### src/rtl/alu_pkg.sv
// Shared constants for the ALU execute unit: opcodes, FSM encoding, flag indices.
package alu_pkg;

  localparam logic [3:0] ALU_OP_ADD = 4'd0;
  localparam logic [3:0] ALU_OP_ADC = 4'd1;
  localparam logic [3:0] ALU_OP_SUB = 4'd2;
  localparam logic [3:0] ALU_OP_SBC = 4'd3;
  localparam logic [3:0] ALU_OP_AND = 4'd4;
  localparam logic [3:0] ALU_OP_OR  = 4'd5;
  localparam logic [3:0] ALU_OP_XOR = 4'd6;
  localparam logic [3:0] ALU_OP_NOT = 4'd7;
  localparam logic [3:0] ALU_OP_LSL = 4'd8;
  localparam logic [3:0] ALU_OP_LSR = 4'd9;
  localparam logic [3:0] ALU_OP_ASR = 4'd10;
  localparam logic [3:0] ALU_OP_MOV = 4'd11;
  localparam logic [3:0] ALU_OP_MUL = 4'd12;

  typedef enum logic [1:0] {
    ST_IDLE = 2'd0,
    ST_BUSY = 2'd1,
    ST_DONE = 2'd2
  } state_t;

  localparam int FLAG_C = 0;
  localparam int FLAG_V = 1;
  localparam int FLAG_Z = 2;
  localparam int FLAG_N = 3;

  function automatic logic [3:0] mk_flags(
    input logic n, input logic z,
    input logic c, input logic v);
    logic [3:0] f;
    f = '0;
    f[FLAG_N] = n;
    f[FLAG_Z] = z;
    f[FLAG_C] = c;
    f[FLAG_V] = v;
    return f;
  endfunction

endpackage

### src/rtl/alu_exec_unit_if.sv
// Decode-to-execute op bus with result/flags return path.
interface alu_exec_unit_if #(
  parameter int WIDTH = 32
);
  logic             op_valid;
  logic             op_ready;
  logic [3:0]       op_code;
  logic [WIDTH-1:0] op_a;
  logic [WIDTH-1:0] op_b;
  logic             cf_curr;
  logic             nf_curr;
  logic             zf_curr;
  logic             vf_curr;
  logic [WIDTH-1:0] alu_out;
  logic             alu_ack;
  logic             cf;
  logic             nf;
  logic             zf;
  logic             vf;
  logic             op_illegal;

  modport master (
    output op_valid, op_code, op_a, op_b,
    output cf_curr, nf_curr, zf_curr, vf_curr,
    input  op_ready, alu_out, alu_ack,
    input  cf, nf, zf, vf, op_illegal
  );

  modport slave (
    input  op_valid, op_code, op_a, op_b,
    input  cf_curr, nf_curr, zf_curr, vf_curr,
    output op_ready, alu_out, alu_ack,
    output cf, nf, zf, vf, op_illegal
  );
endinterface

### src/rtl/alu_mul_seq.sv
// Shift-add multiplier, one multiplier bit per clock; first step runs on start.
module alu_mul_seq #(
  parameter int WIDTH = 32
) (
  input  logic               clk,
  input  logic               rst,
  input  logic               start_i,
  input  logic [WIDTH-1:0]   a_i,
  input  logic [WIDTH-1:0]   b_i,
  output logic               done_o,
  output logic [2*WIDTH-1:0] prod_o
);

  localparam int CW = $clog2(WIDTH) + 1;

  logic [2*WIDTH-1:0] prod_q, prod_d;
  logic [WIDTH-1:0]   mcand_q;
  logic [CW-1:0]      cnt_q;
  logic               busy_q;

  // Upper half accumulates, whole register shifts right one bit per step.
  function automatic logic [2*WIDTH-1:0] step(
    input logic [2*WIDTH-1:0] p,
    input logic [WIDTH-1:0]   m);
    logic [WIDTH:0] acc;
    acc = {1'b0, p[2*WIDTH-1:WIDTH]}
        + (p[0] ? {1'b0, m} : {(WIDTH+1){1'b0}});
    return {acc, p[WIDTH-1:1]};
  endfunction

  always_comb begin
    prod_d = start_i ? step({{WIDTH{1'b0}}, b_i}, a_i)
                     : step(prod_q, mcand_q);
  end

  always_ff @(posedge clk or posedge rst) begin
    if (rst) begin
      prod_q  <= '0;
      mcand_q <= '0;
      cnt_q   <= '0;
      busy_q  <= 1'b0;
    end else if (start_i) begin
      prod_q  <= prod_d;
      mcand_q <= a_i;
      cnt_q   <= CW'(1);
      busy_q  <= 1'b1;
    end else if (busy_q) begin
      if (cnt_q == CW'(WIDTH)) begin
        busy_q <= 1'b0;
      end else begin
        prod_q <= prod_d;
        cnt_q  <= cnt_q + CW'(1);
      end
    end
  end

  assign done_o = busy_q && (cnt_q == CW'(WIDTH));
  assign prod_o = prod_q;

endmodule

### src/rtl/alu_exec_unit.sv
// Handshaked ALU execute stage; registered result, NZCV flags and ack pulse.
// Define ALU_EXEC_MUL_EN to enable the sequential MUL (opcode 12).
module alu_exec_unit
  import alu_pkg::*;
#(
  parameter int WIDTH = 32
) (
  input  logic       clk,
  input  logic       rst,
  alu_exec_unit_if.slave bus
);

  localparam int SHW = $clog2(WIDTH);

  state_t             state_q, state_d;
  logic [WIDTH-1:0]   out_q, out_d;
  logic [3:0]         flg_q, flg_d;
  logic               ack_q, ack_d;
  logic               ill_q, ill_d;

  logic               xfer, is_mul, legal;
  logic [WIDTH-1:0]   a, b, bop, res;
  logic [WIDTH:0]     sum, sh;
  logic [SHW-1:0]     amt;
  logic               cin, c, v;
  logic [3:0]         alu_f, mul_f;
  logic               mul_done;
  logic [2*WIDTH-1:0] mul_prod;
  logic               unused_flags;

  assign a   = bus.op_a;
  assign b   = bus.op_b;
  assign amt = b[SHW-1:0];
  assign unused_flags = bus.nf_curr ^ bus.zf_curr;

  assign bus.op_ready = (state_q != ST_BUSY);
  assign xfer = bus.op_valid && bus.op_ready;

`ifdef ALU_EXEC_MUL_EN
  assign is_mul = (bus.op_code == ALU_OP_MUL);

  alu_mul_seq #(.WIDTH(WIDTH)) u_mul (
    .clk     (clk),
    .rst     (rst),
    .start_i (xfer && is_mul),
    .a_i     (a),
    .b_i     (b),
    .done_o  (mul_done),
    .prod_o  (mul_prod)
  );
`else
  assign is_mul   = 1'b0;
  assign mul_done = 1'b0;
  assign mul_prod = '0;
`endif

  assign legal = (bus.op_code <= ALU_OP_MOV) || is_mul;

  // Subtract is a + ~b + carry-in, so C=1 means no borrow.
  always_comb begin
    bop = b;
    cin = 1'b0;
    unique case (bus.op_code)
      ALU_OP_ADC: cin = bus.cf_curr;
      ALU_OP_SUB: begin bop = ~b; cin = 1'b1;        end
      ALU_OP_SBC: begin bop = ~b; cin = bus.cf_curr; end
      default: ;
    endcase
    sum = {1'b0, a} + {1'b0, bop} + {{WIDTH{1'b0}}, cin};
  end

  always_comb begin
    res = '0;
    sh  = '0;
    c   = bus.cf_curr;
    v   = bus.vf_curr;
    unique case (bus.op_code)
      ALU_OP_ADD, ALU_OP_ADC,
      ALU_OP_SUB, ALU_OP_SBC: begin
        res = sum[WIDTH-1:0];
        c   = sum[WIDTH];
        v   = (a[WIDTH-1] == bop[WIDTH-1])
           && (sum[WIDTH-1] != a[WIDTH-1]);
      end
      ALU_OP_AND: res = a & b;
      ALU_OP_OR:  res = a | b;
      ALU_OP_XOR: res = a ^ b;
      ALU_OP_NOT: res = ~a;
      ALU_OP_MOV: res = b;
      ALU_OP_LSL: begin
        sh  = {1'b0, a} << amt;
        res = sh[WIDTH-1:0];
        if (amt != '0) c = sh[WIDTH];
      end
      ALU_OP_LSR: begin
        sh  = {a, 1'b0} >> amt;
        res = sh[WIDTH:1];
        if (amt != '0) c = sh[0];
      end
      ALU_OP_ASR: begin
        sh  = $signed({a, 1'b0}) >>> amt;
        res = sh[WIDTH:1];
        if (amt != '0) c = sh[0];
      end
      default: res = '0;
    endcase
  end

  assign alu_f = mk_flags(res[WIDTH-1], res == '0, c, v);
  assign mul_f = mk_flags(mul_prod[WIDTH-1],
                          mul_prod[WIDTH-1:0] == '0,
                          |mul_prod[2*WIDTH-1:WIDTH],
                          |mul_prod[2*WIDTH-1:WIDTH]);

  always_comb begin
    state_d = state_q;
    out_d   = out_q;
    flg_d   = flg_q;
    ack_d   = 1'b0;
    ill_d   = ill_q;
    unique case (state_q)
      ST_IDLE, ST_DONE: begin
        state_d = ST_IDLE;
        if (xfer) begin
          if (is_mul) begin
            state_d = ST_BUSY;
          end else begin
            ack_d = 1'b1;
            ill_d = !legal;
            if (legal) begin
              out_d = res;
              flg_d = alu_f;
            end
          end
        end
      end
      ST_BUSY: begin
        if (mul_done) begin
          state_d = ST_DONE;
          ack_d   = 1'b1;
          ill_d   = 1'b0;
          out_d   = mul_prod[WIDTH-1:0];
          flg_d   = mul_f;
        end
      end
      default: state_d = ST_IDLE;
    endcase
  end

  always_ff @(posedge clk or posedge rst) begin
    if (rst) begin
      state_q <= ST_IDLE;
      out_q   <= '0;
      flg_q   <= '0;
      ack_q   <= 1'b0;
      ill_q   <= 1'b0;
    end else begin
      state_q <= state_d;
      out_q   <= out_d;
      flg_q   <= flg_d;
      ack_q   <= ack_d;
      ill_q   <= ill_d;
    end
  end

  assign bus.alu_out    = out_q;
  assign bus.alu_ack    = ack_q;
  assign bus.op_illegal = ill_q;
  assign bus.cf = flg_q[FLAG_C];
  assign bus.nf = flg_q[FLAG_N];
  assign bus.zf = flg_q[FLAG_Z];
  assign bus.vf = flg_q[FLAG_V];

endmodule

### src/flat_wrapper.sv
// flat-port wrapper written by rule: the top's interface ports become plain ports
module alu_exec_unit_flat import alu_pkg::*;
#(
  parameter int WIDTH = 32
)
  (clk, rst, bus_op_valid, bus_op_code, bus_op_a, bus_op_b, bus_cf_curr, bus_nf_curr, bus_zf_curr, bus_vf_curr, bus_op_ready, bus_alu_out, bus_alu_ack, bus_cf, bus_nf, bus_zf, bus_vf, bus_op_illegal);
  alu_exec_unit_if #(.WIDTH(WIDTH)) bus_i ();
  input  logic clk;
  input  logic rst;
  input wire logic [$bits(bus_i.op_valid)-1:0] bus_op_valid;
  input wire logic [$bits(bus_i.op_code)-1:0] bus_op_code;
  input wire logic [$bits(bus_i.op_a)-1:0] bus_op_a;
  input wire logic [$bits(bus_i.op_b)-1:0] bus_op_b;
  input wire logic [$bits(bus_i.cf_curr)-1:0] bus_cf_curr;
  input wire logic [$bits(bus_i.nf_curr)-1:0] bus_nf_curr;
  input wire logic [$bits(bus_i.zf_curr)-1:0] bus_zf_curr;
  input wire logic [$bits(bus_i.vf_curr)-1:0] bus_vf_curr;
  output wire logic [$bits(bus_i.op_ready)-1:0] bus_op_ready;
  output wire logic [$bits(bus_i.alu_out)-1:0] bus_alu_out;
  output wire logic [$bits(bus_i.alu_ack)-1:0] bus_alu_ack;
  output wire logic [$bits(bus_i.cf)-1:0] bus_cf;
  output wire logic [$bits(bus_i.nf)-1:0] bus_nf;
  output wire logic [$bits(bus_i.zf)-1:0] bus_zf;
  output wire logic [$bits(bus_i.vf)-1:0] bus_vf;
  output wire logic [$bits(bus_i.op_illegal)-1:0] bus_op_illegal;
  assign bus_i.op_valid = bus_op_valid;
  assign bus_i.op_code = bus_op_code;
  assign bus_i.op_a = bus_op_a;
  assign bus_i.op_b = bus_op_b;
  assign bus_i.cf_curr = bus_cf_curr;
  assign bus_i.nf_curr = bus_nf_curr;
  assign bus_i.zf_curr = bus_zf_curr;
  assign bus_i.vf_curr = bus_vf_curr;
  assign bus_op_ready = bus_i.op_ready;
  assign bus_alu_out = bus_i.alu_out;
  assign bus_alu_ack = bus_i.alu_ack;
  assign bus_cf = bus_i.cf;
  assign bus_nf = bus_i.nf;
  assign bus_zf = bus_i.zf;
  assign bus_vf = bus_i.vf;
  assign bus_op_illegal = bus_i.op_illegal;
  alu_exec_unit #(.WIDTH(WIDTH)) u_core (.clk(clk), .rst(rst), .bus(bus_i));
endmodule
### config.mk
export PLATFORM = asap7
export DESIGN_NAME = alu_exec_unit_flat
export DESIGN_NICKNAME = d
export VERILOG_FILES = /design/src/rtl/alu_pkg.sv /design/src/rtl/alu_exec_unit_if.sv /design/src/rtl/alu_mul_seq.sv /design/src/rtl/alu_exec_unit.sv /design/src/flat_wrapper.sv
export SDC_FILE = /design/constraint.sdc
export NUM_CORES = 1
export LEC_CHECK = 0
export BUFFER_PORTS_ARGS = -buffer_cell BUFx2_ASAP7_75t_R
export CAP_MARGIN = 0
export CORE_ASPECT_RATIO = 0.7
export CORE_MARGIN = 3
export CORE_UTILIZATION = 63
export CORNER = BC
export DETAILED_ROUTE_END_ITERATION = 6
export GPL_TIMING_DRIVEN = 0
export PLACE_DENSITY = 0.83
export SYNTH_ARGS = -nofsm -noshare
export SYNTH_HDL_FRONTEND = slang
export SYNTH_HIERARCHICAL = 1
export SYNTH_MINIMUM_KEEP_SIZE = 0
export SYNTH_SLANG_ARGS = --single-unit
### constraint.sdc
# times in ps, capacitances in fF
create_clock -name clk -period 650 [get_ports clk]
set_input_delay 32.5 -clock clk [delete_from_list [all_inputs] [get_ports clk]]
set_output_delay 32.5 -clock clk [all_outputs]
set_load 2 [all_outputs]
==> impl_metrics.toml, run 1 <==
[cells_and_area]
area_delta_synth_final_pct = 5.77
most_frequent_cells_in_the_layout = "218 x BUFx2_ASAP7_75t_R, 182 x AO21x1_ASAP7_75t_R, 162 x OA21x2_ASAP7_75t_R"
drive_gt1_frac = 0.459
number_of_diodes = 0
layout.cells.most_common = "BUFx2_ASAP7_75t_R"
nets = 1865

[die]
core_region_area_sq_um = 277
die-height_um = 20.1
row_count = 51
die_w_um = 26.1
fp.dieArea_sq_um = 526
ios = 114
initial_utilization = 0.647

[grt]
use_m2 = 0.307
global_route.overflow_total = 0
grt_start_max_net_pins = 38
grt_use_total = 0.151
grt_pass1_wl_um = 9910
use_m3 = 0.258
gr-max-usage-layer = "M2"
number_of_global_route_vias_before_repair = 16200
grt_use_m4 = 0.124

[route]
route.detailed.wl_per_inst_um = 3.74
remaining_drc_errors = 0
wirelength_um = 7080
route.antenna.remaining_nets = 0
num_vias = 19600
via_per_inst = 10.4
detailedRoute.firstIterationViolations = 904
detailedRoute.firstPassIterationCount = 6

[synth]
netlist-cell-type-count = 50
post_synth.cell_area_avg_sq_um = 0.107
synth_ff_type = "DFFASRHQNx1_ASAP7_75t_R"
synth.ff_latch_count = 37
yosysSeqAreaShare = 0.0784
synthCells = 1677
synth-async-reset-ratio = 1.00
netlist_area_sq_um = 179
ys_warn_count = 33

[clocking]
cts_root_buffer = "BUFx4_ASAP7_75t_R"
worst_skew_late_latency_ps = 43
cts_inserted_buffers = 5
htreeDepth = 2
cts_sinks = 37
cts_max_path_buffers = 2
post_cts_resize_count = 0
clock_tree_from_tritoncts = "done"
cts.reportedPaths.clkPinSlew_ps = 18

[setup_path]
worst-setup-path-type = "in2reg"
path_max_fanout = 10
end_kind = "register"
timing.critical_path.max_delay_family = "simple AND/OR/NAND/NOR gates"
worst-path-buf-inv = 5
cp_cell_sequence = "BUFx2 -> NOR2x2 -> BUFx6f -> BUFx2 -> BUFx2 -> BUFx2 -> AND2x2 -> FAx1 -> FAx1 -> XOR2x2 -> XNOR2x2 -> OAI21x1 -> OR4x1 -> OAI22x1 -> AND5x1 -> AND4x1 -> AND5x1 -> AND5x1 -> AND5x1 -> AO32x2"
required_ps = 678
crit_arrival_ps = 574
crit_path_max_incr_delay_ps = 39
worst_setup_path_start_kind = "primary input"
critical_path.slowest_cell = "BUFx2_ASAP7_75t_R"

[sta]
rsz0062_at_grt = "no"
worst_slew_pin_slew_ps = 229
slew_headroom = 0.286
hold_viol = 0
final-setup-viol-count = 0
final-max-slew-violation-count = 0
hold-worst-slack_ps = 9.19
fin_tns_setup_ps = 0
fmax_mhz = 1830
final.period_utilization = 0.840
final.setup_skew_ps = 0
timing.final.crit_period_ps = 546

[power]
power-per-cell-area_mw_per_mm2 = 3660
vdd_drop_max_mv = 1.63
p_leak_nw = 121

[placed_design]
gp_congestion = 0.793
io_buffers = 66
hpwl_um = 5780

[status]
outcome = "finished, final reports clean"

[worst_hold_path]
min_path_type = "in2reg"

[run]
timing.max_cap.violations = 0
## registers in the layout, summed over array words and instances (netlist names)
| name | cells |
|---|---|
| u_core/bus.alu_out | 32 |
| u_core/flg_q | 3 |
| u_core/bus.alu_ack | 1 |
| u_core/bus.op_illegal | 1 |
## kinds of logic (layout without fill, tap and decap cells)
family / count (synthesis) / after routing / share of synthesized area
flops: 37 / 37 / 0.0784
simple gates: 525 / 525 / 0.270
other cells: 1 / 38 / 0.000244
buf+inv: 292 / 367 / 0.105
xor+xnor: 85 / 85 / 0.0763
fa+ha+maj: 7 / 7 / 0.00595
compound gates: 730 / 730 / 0.465
## power by group
part           internal (mW)  switching (mW)
logic                  0.247           0.288
registers             0.0927         0.00680
clock network         0.0271          0.0308
total                  0.367           0.326
## path summary, 6_finish.rpt
kind	cells after the start	startpoint	slack, ps	endpoint
hold reg to reg	1	u_core/flg_q[1]	39	u_core/flg_q[1]
min in group asynchronous	2	rst	45	u_core/bus.alu_out[12]
max in group asynchronous	2	rst	569	u_core/bus.alu_out[14]
hold / removal	2	bus_op_valid	9	u_core/bus.alu_ack
setup reg to reg	2	u_core/bus.alu_out[30]	561	u_core/bus.alu_out[30]
setup / recovery	20	bus_op_code[2]	104	u_core/flg_q[2]
## worst reg2reg max path, delay by kind of cell (launching register included)
kind / cells / stage delay [ps]
flip-flops: 1 / 47
AND/OR/NAND/NOR: 1 / 14
AO/OA/AOI/OAI: 1 / 17
## Yosys cell counts (all sizes together) (21+ instances only)
| cell type | n | area (sq um) |
|---|---|---|
| AND2 | 105 | 9.19 |
| AND3 | 42 | 3.67 |
| AND4 | 51 | 5.22 |
| AO21 | 182 | 15.9 |
| AO22 | 30 | 3.94 |
| AO221 | 40 | 5.83 |
| AO32 | 26 | 3.05 |
| AOI21 | 44 | 5.13 |
| BUF | 175 | 13.5 |
| DFFASRHQN | 37 | 14.0 |
| INV | 117 | 5.18 |
| NAND2 | 124 | 10.8 |
| NOR2 | 33 | 2.95 |
| OA21 | 162 | 16.5 |
| OA211 | 144 | 16.8 |
| OAI21 | 26 | 3.03 |
| OR2 | 37 | 3.32 |
| OR3 | 75 | 6.56 |
| OR4 | 40 | 4.08 |
| XNOR2 | 64 | 10.3 |
| XOR2 | 21 | 3.37 |
## metal layers
| metal | up-vias | routed length (um) |
|---|---|---|
| M7 | - | 4 |
| M6 | 2 | 224 |
| M5 | 159 | 439 |
| M4 | 564 | 1910 |
| M3 | 2840 | 2780 |
| M2 | 9662 | 1720 |
| M1 | 6399 | - |
## layout make-up
type / instances / area [sq um]
multi-input combinational: 1347 / 146
fill: 1585 / 87.3
buffer: 175 / 13.5
tap: 102 / 2.97
timing repair buffer: 67 / 4.88
clock inverter: 2 / 0.160
inverter: 117 / 5.18
sequential: 37 / 14.0
tie: 38 / 1.66
clock buffer: 6 / 0.685
## through the flow
stage          total power [mW]  std cells  utilization  cell area [sq um]  worst slack, ps
6_report                  0.693       1891        0.684                189              104
2_1_floorplan             0.525       1714            -                181              156
3_3_place_gp              0.617       1882        0.681                188             77.2
4_1_cts                   0.678       1891        0.684                189              119
5_1_grt                   0.703       1891        0.684                189              104
3_5_place_dp              0.621       1882        0.681                188             77.3
## timing repair
action	in CTS	in global routing
setup buffers	0	0
endpoints found under the hold margin	1	0
hold buffers	1	0
(Power assumes the default switching activity.)
==> run 2, diff against run 1 <==
==> constraint.sdc (replaced) <==
# times in ps, capacitances in fF
create_clock -name clk -period 510 [get_ports clk]
set_input_delay 25.5 -clock clk [delete_from_list [all_inputs] [get_ports clk]]
set_output_delay 25.5 -clock clk [all_outputs]
set_load 2 [all_outputs]
==> run 2 against run 1 <==
  * Core utilization hardly changed
  * Total power is 28% higher
  * Combinational power is 27% higher
==> impl_metrics.toml, run 2 (synthesized netlist as in run 1, its figures left out) <==
[status]
outcome = "finished, final reports clean"

[setup_path]
worst_setup_path_start_kind = "primary input"
timing.rr.start = "u_core/bus.alu_out[30]"
crit_arrival_ps = 534
required_ps = 539
timing.critical_path.mode_cell = "BUFx2_ASAP7_75t_R"
critical_path.slowest_cell = "AND5x1_ASAP7_75t_R"
cp_cell_sequence = "BUFx2 -> BUFx2 -> BUFx2 -> BUFx2 -> BUFx2 -> AO21x1 -> AND2x2 -> FAx1 -> FAx1 -> XOR2x2 -> XNOR2x2 -> OAI21x1 -> OR4x1 -> OAI22x1 -> AND5x1 -> AND4x1 -> AND5x1 -> AND5x1 -> AND5x1 -> AO32x2"
worst_r2r_endpoint = "u_core/bus.alu_out[30]"
worstRegToRegCells = 2
path_max_fanout = 10
worst-setup-path-type = "in2reg"
rrSetupSlack_ps = 420
end_kind = "register"
crit_path_max_incr_delay_ps = 32

[sta]
final.period_utilization = 0.991
hold_viol = 0
final.setup_skew_ps = 0
rsz0062_at_grt = "no"
final-setup-viol-count = 0
worst_slack_ps = 4.41
worst_slew_pin_slew_ps = 229
fmax_mhz = 1980
final-max-slew-violation-count = 0
timing.final.crit_period_ps = 506
hold-worst-slack_ps = 1.98
slew_headroom = 0.283

[run]
timing.max_cap.violations = 0

[worst_hold_path]
hold_end = "u_core/bus.alu_ack"
hold_path.startpoint = "bus_op_valid"
min_path_type = "in2reg"
hold-path-cell-count = 2

[power]
power-per-cell-area_mw_per_mm2 = 4670
vdd_drop_max_mv = 2.07
power.net_switching_mw = 0.416
p_sw_frac = 0.471
power.share.combinational = 0.773
internal_power_mw = 0.468
p_leak_nw = 121
power_frac_clock = 0.083
seqPwrFrac = 0.143

[route]
wirelength_um = 7100
detailedRoute.firstIterationViolations = 878
route.detailed.wl_per_inst_um = 3.76
via_per_inst = 10.5
detailedRoute.firstPassIterationCount = 5
remaining_drc_errors = 0
route.antenna.remaining_nets = 0
num_vias = 19800

[grt]
grt_use_m4 = 0.125
use_m2 = 0.306
grt_use_total = 0.151
number_of_global_route_vias_before_repair = 16200
grt_pass1_wl_um = 9900
use_m3 = 0.258
gr-max-usage-layer = "M2"
grt_start_max_net_pins = 38
global_route.overflow_total = 0

[cells_and_area]
number_of_diodes = 0
nets = 1864
layout.cells.most_common = "BUFx2_ASAP7_75t_R"
area_delta_synth_final_pct = 5.73
instances_no_fill = 1890
drive_gt1_frac = 0.459
post-route-util = 0.684
number_of_flip_flops_in_the_largest_register = 32
finish.instance_area_sq_um = 189
area.sequential_sq_um = 14.0
nFillCells = 1584
multi_input_comb_area_sq_um = 146
most_frequent_cells_in_the_layout = "216 x BUFx2_ASAP7_75t_R, 182 x AO21x1_ASAP7_75t_R, 162 x OA21x2_ASAP7_75t_R"

[die]
row_count = 51
core_region_area_sq_um = 277
die_w_um = 26.1
die-height_um = 20.1
initial_utilization = 0.647
fp.dieArea_sq_um = 526
ios = 114

[placed_design]
place_worst_setup_slack_ps = -55.7
hpwl_um = 5780
gp_congestion = 0.793
io_buffers = 66
placedInstanceArea_sq_um = 188
numPlacedInstances = 1882

[clocking]
clock_tree_from_tritoncts = "done"
worst_skew_late_latency_ps = 43
cts_inserted_buffers = 5
cts.reportedPaths.clkPinSlew_ps = 18
htreeDepth = 2
cts_max_path_buffers = 2
cts_root_buffer = "BUFx4_ASAP7_75t_R"
cts_sinks = 37
-- run 2: changes by cell type in the layout (fill, tap and decap cells not counted) --
cell / before / now
BUFx2_ASAP7_75t_R: 218 / 216
BUFx3_ASAP7_75t_R: 16 / 17
-- run 2: metal layers --
layer	up-vias	wire length (um)
M7	-	4
M6	2	238
M5	185	445
M4	612	1880
M3	2837	2800
M2	9764	1740
M1	6397	-
-- run 2: area by class of cell --
class / instances / share of cell area
Clock inverter: 2 / 0.000847
Tie cell: 38 / 0.00878
Clock buffer: 6 / 0.00362
Multi-Input combinational cell: 1347 / 0.773
Timing Repair Buffer: 67 / 0.0258
Inverter: 117 / 0.0273
Buffer: 174 / 0.0713
Sequential cell: 37 / 0.0741
Tap cell: 102 / 0.0157
-- run 2: stage by stage --
| stage | power (mW) | TNS [ps] |
|---|---|---|
| floorplan | 0.669 | 0 |
| global placement | 0.786 | -70.2 |
| detailed placement | 0.791 | -74.2 |
| CTS | 0.864 | 0 |
| global route | 0.896 | 0 |
| finish | 0.884 | 0 |
-- run 2: repair_timing --
action | CTS | global route
endpoints found under the hold margin | 1 | 0
hold buffers | 1 | 0
setup endpoints to repair | 1 | 0
resized for setup | 1 | 0
setup buffers | 0 | 0
-- run 2: critical path: cells and delay by family --
family	cells	cell delay [ps]
AND/OR/NAND/NOR	7	191
buffers and inverters	5	126
AO/OA/AOI/OAI	4	69
adder cells (fa/ha/maj)	2	60
XOR/XNOR	2	52
-- run 2: power by group through the flow --
stage | registers (mW) | logic, mW | clock network (mW)
CTS | 0.127 | 0.663 | 0.0736
detailed placement | 0.129 | 0.662 | 0
global placement | 0.129 | 0.657 | 0
global route | 0.127 | 0.691 | 0.0770
finish | 0.127 | 0.683 | 0.0738
floorplan | 0.128 | 0.541 | 0
-- run 2: worst max path at each step --
| stage | start | endpoint | slack, ps | cells past startpoint |
|---|---|---|---|---|
| finish | bus_op_code[0] | u_core/flg_q[2] | 4 | 20 |
| global route | bus_op_code[2] | u_core/flg_q[2] | 1 | 19 |
| CTS | bus_op_code[2] | u_core/flg_q[2] | 15 | 19 |
| detailed placement | bus_op_code[2] | u_core/flg_q[2] | -56 | 20 |
| global placement | bus_op_code[2] | u_core/flg_q[2] | -56 | 20 |
| floorplan | bus_op_code[1] | u_core/flg_q[2] | 23 | 19 |
==> run 3, diff against run 2 <==
--- a/config.mk
+++ b/config.mk
@@ -5,15 +5,15 @@
 export SDC_FILE = /design/constraint.sdc
 export NUM_CORES = 1
 export LEC_CHECK = 0
-export BUFFER_PORTS_ARGS = -buffer_cell BUFx2_ASAP7_75t_R
 export CAP_MARGIN = 0
 export CORE_ASPECT_RATIO = 0.7
 export CORE_MARGIN = 3
-export CORE_UTILIZATION = 63
+export CORE_UTILIZATION = 65
 export CORNER = BC
 export DETAILED_ROUTE_END_ITERATION = 6
+export DONT_BUFFER_PORTS = 1
 export GPL_TIMING_DRIVEN = 0
-export PLACE_DENSITY = 0.83
+export PLACE_DENSITY = 0.82
 export SYNTH_ARGS = -nofsm -noshare
 export SYNTH_HDL_FRONTEND = slang
 export SYNTH_HIERARCHICAL = 1
==> run 3 against run 2 <==
  * First-iteration DRC count increased by 1.5%
  * Critical path type unchanged
  * Largest cell class unchanged
  * Setup slack improved by 5.7 ps
  * Clock power decreased by 4.9%
  * Critical path depth decreased by 1
  * Register-to-register slack about the same
  * Via count decreased by 2.6%
  * Design area decreased by 2.5%
  * Fmax increased by 1.1%
  * Critical endpoint unchanged
  * Global-route usage increased by 0.31 points
  * Largest power group unchanged
==> impl_metrics.toml, run 3 (synthesized netlist as in run 1, its figures left out) <==
[placed_design]
placedInstanceArea_sq_um = 184
hpwl_um = 5750
io_buffers = 0
gp_congestion = 0.780

[die]
core_region_area_sq_um = 267
row_count = 50
initial_utilization = 0.671
ios = 114
fp.dieArea_sq_um = 514
die-height_um = 19.9
die_w_um = 25.8

[grt]
grt_start_max_net_pins = 38
global_route.overflow_total = 0
grt_use_total = 0.154
grt_pass1_wl_um = 9810
number_of_global_route_vias_before_repair = 15800

[worst_hold_path]
min_path_type = "in2reg"

[sta]
fmax_mhz = 2000
worst_slew_pin_slew_ps = 220
rsz0062_at_grt = "no"
slew_headroom = 0.312
timing.final.crit_period_ps = 500
final.period_utilization = 0.980
final-max-slew-violation-count = 0
final-setup-viol-count = 0
hold_viol = 0
hold-worst-slack_ps = 6.74
final.setup_skew_ps = 0

[cells_and_area]
layout.cells.most_common = "AO21x1_ASAP7_75t_R"
most_frequent_cells_in_the_layout = "182 x AO21x1_ASAP7_75t_R, 162 x OA21x2_ASAP7_75t_R, 154 x BUFx2_ASAP7_75t_R"
number_of_flip_flops_in_the_largest_register = 32
area.sequential_sq_um = 14.0
finish.instance_area_sq_um = 185
number_of_diodes = 0
drive_gt1_frac = 0.439
nets = 1802
area_delta_synth_final_pct = 3.14
nFillCells = 1530
multi_input_comb_area_sq_um = 146

[clocking]
post_cts.repair.setup_buffers = 0
cts_sinks = 37
cts_root_buffer = "BUFx4_ASAP7_75t_R"
cts_max_path_buffers = 2
clock_tree_from_tritoncts = "done"
worst_skew_late_latency_ps = 42
htreeDepth = 2
cts_inserted_buffers = 5
cts.reportedPaths.clkPinSlew_ps = 16

[run]
timing.max_cap.violations = 0

[setup_path]
required_ps = 537
worst-setup-path-type = "in2reg"
crit_arrival_ps = 527
path_max_fanout = 10
end_kind = "register"
worst_setup_path_start_kind = "primary input"

[route]
wirelength_um = 7070
route.antenna.remaining_nets = 0
remaining_drc_errors = 0
route.detailed.wl_per_inst_um = 3.87
detailedRoute.firstPassIterationCount = 6
num_vias = 19300
detailedRoute.firstIterationViolations = 891
via_per_inst = 10.6

[power]
power-per-cell-area_mw_per_mm2 = 4600
p_leak_nw = 118
vdd_drop_max_mv = 1.82

[status]
outcome = "finished, final reports clean"
-- run 3: cell types whose count changed in the layout (fill, tap and decap cells not counted), sizes merged --
| cell | before | now |
|---|---|---|
| INV | 119 | 118 |
| BUF | 247 | 185 |
-- run 3: report_power, final --
part           internal (mW)  switching [mW]  leakage, nW
Combinational          0.296           0.356          113
Clock                 0.0335          0.0367        0.598
Sequential             0.118         0.00861         4.41
Total                  0.448           0.401          118
-- run 3: routing by layer --
metal | wire length (um) | GRT usage
M7 | 9 | 0.00200
M2 | 1760 | 0.310
M5 | 467 | 0.0488
M4 | 1910 | 0.129
M3 | 2750 | 0.263
M6 | 172 | 0.0162
-- run 3: worst max-delay path, cell delays in order --
cell and delay (ps):
NOR2x2_ASAP7_75t_R 14, BUFx6f_ASAP7_75t_R 22, BUFx2_ASAP7_75t_R 28, BUFx3_ASAP7_75t_R 31, BUFx2_ASAP7_75t_R 33, AND2x2_ASAP7_75t_R 26, FAx1_ASAP7_75t_R 30, FAx1_ASAP7_75t_R 29
XOR2x2_ASAP7_75t_R 31, XNOR2x2_ASAP7_75t_R 21, OAI21x1_ASAP7_75t_R 11, OR4x1_ASAP7_75t_R 31, OAI22x1_ASAP7_75t_R 15, AND5x1_ASAP7_75t_R 31, AND4x1_ASAP7_75t_R 23, AND5x1_ASAP7_75t_R 31
AND5x1_ASAP7_75t_R 30, AND5x1_ASAP7_75t_R 28, AO32x2_ASAP7_75t_R 21
-- run 3: timing repair --
action / in CTS / in global routing
setup endpoints to repair: 0 / 1
gates resized for setup: 0 / 1
endpoints found under the hold margin: 3 / 0
hold buffers: 4 / 0
-- run 3: cell type report --
class	instances	area share
plain buffers	175	0.0734
clock buffers	6	0.00371
clock inverters	1	0.000474
inverters	117	0.0280
multi-input cells	1347	0.792
flip-flops and latches	37	0.0760
well taps	100	0.0158
tie cells	38	0.00900
repair buffers	4	0.00158
-- run 3: worst paths after layout --
check	start	to	slack, ps	cells past startpoint
max in group asynchronous	rst	u_core/bus.alu_out[21]	450	1
max reg2reg	u_core/flg_q[2]	u_core/flg_q[2]	421	2
min reg2reg	u_core/flg_q[1]	u_core/flg_q[1]	38	1
min	bus_op_valid	u_core/bus.alu_out[30]	7	3
max	bus_op_code[2]	u_core/flg_q[2]	10	19
min in group asynchronous	rst	u_core/bus.alu_out[20]	25	1
-- run 3: per-stage QoR --
stage | TNS, ps | worst slack, ps | total power, mW | instances | utilization
after floorplan | 0 | 22.8 | 0.669 | 1714 | -
after global placement | -29.8 | -29.8 | 0.755 | 1814 | 0.688
after detailed placement | -29.2 | -29.2 | 0.760 | 1814 | 0.688
after CTS | 0 | 12.2 | 0.829 | 1825 | 0.692
after global routing | 0 | 8.75 | 0.860 | 1825 | 0.692
final | 0 | 10.1 | 0.849 | 1825 | 0.692
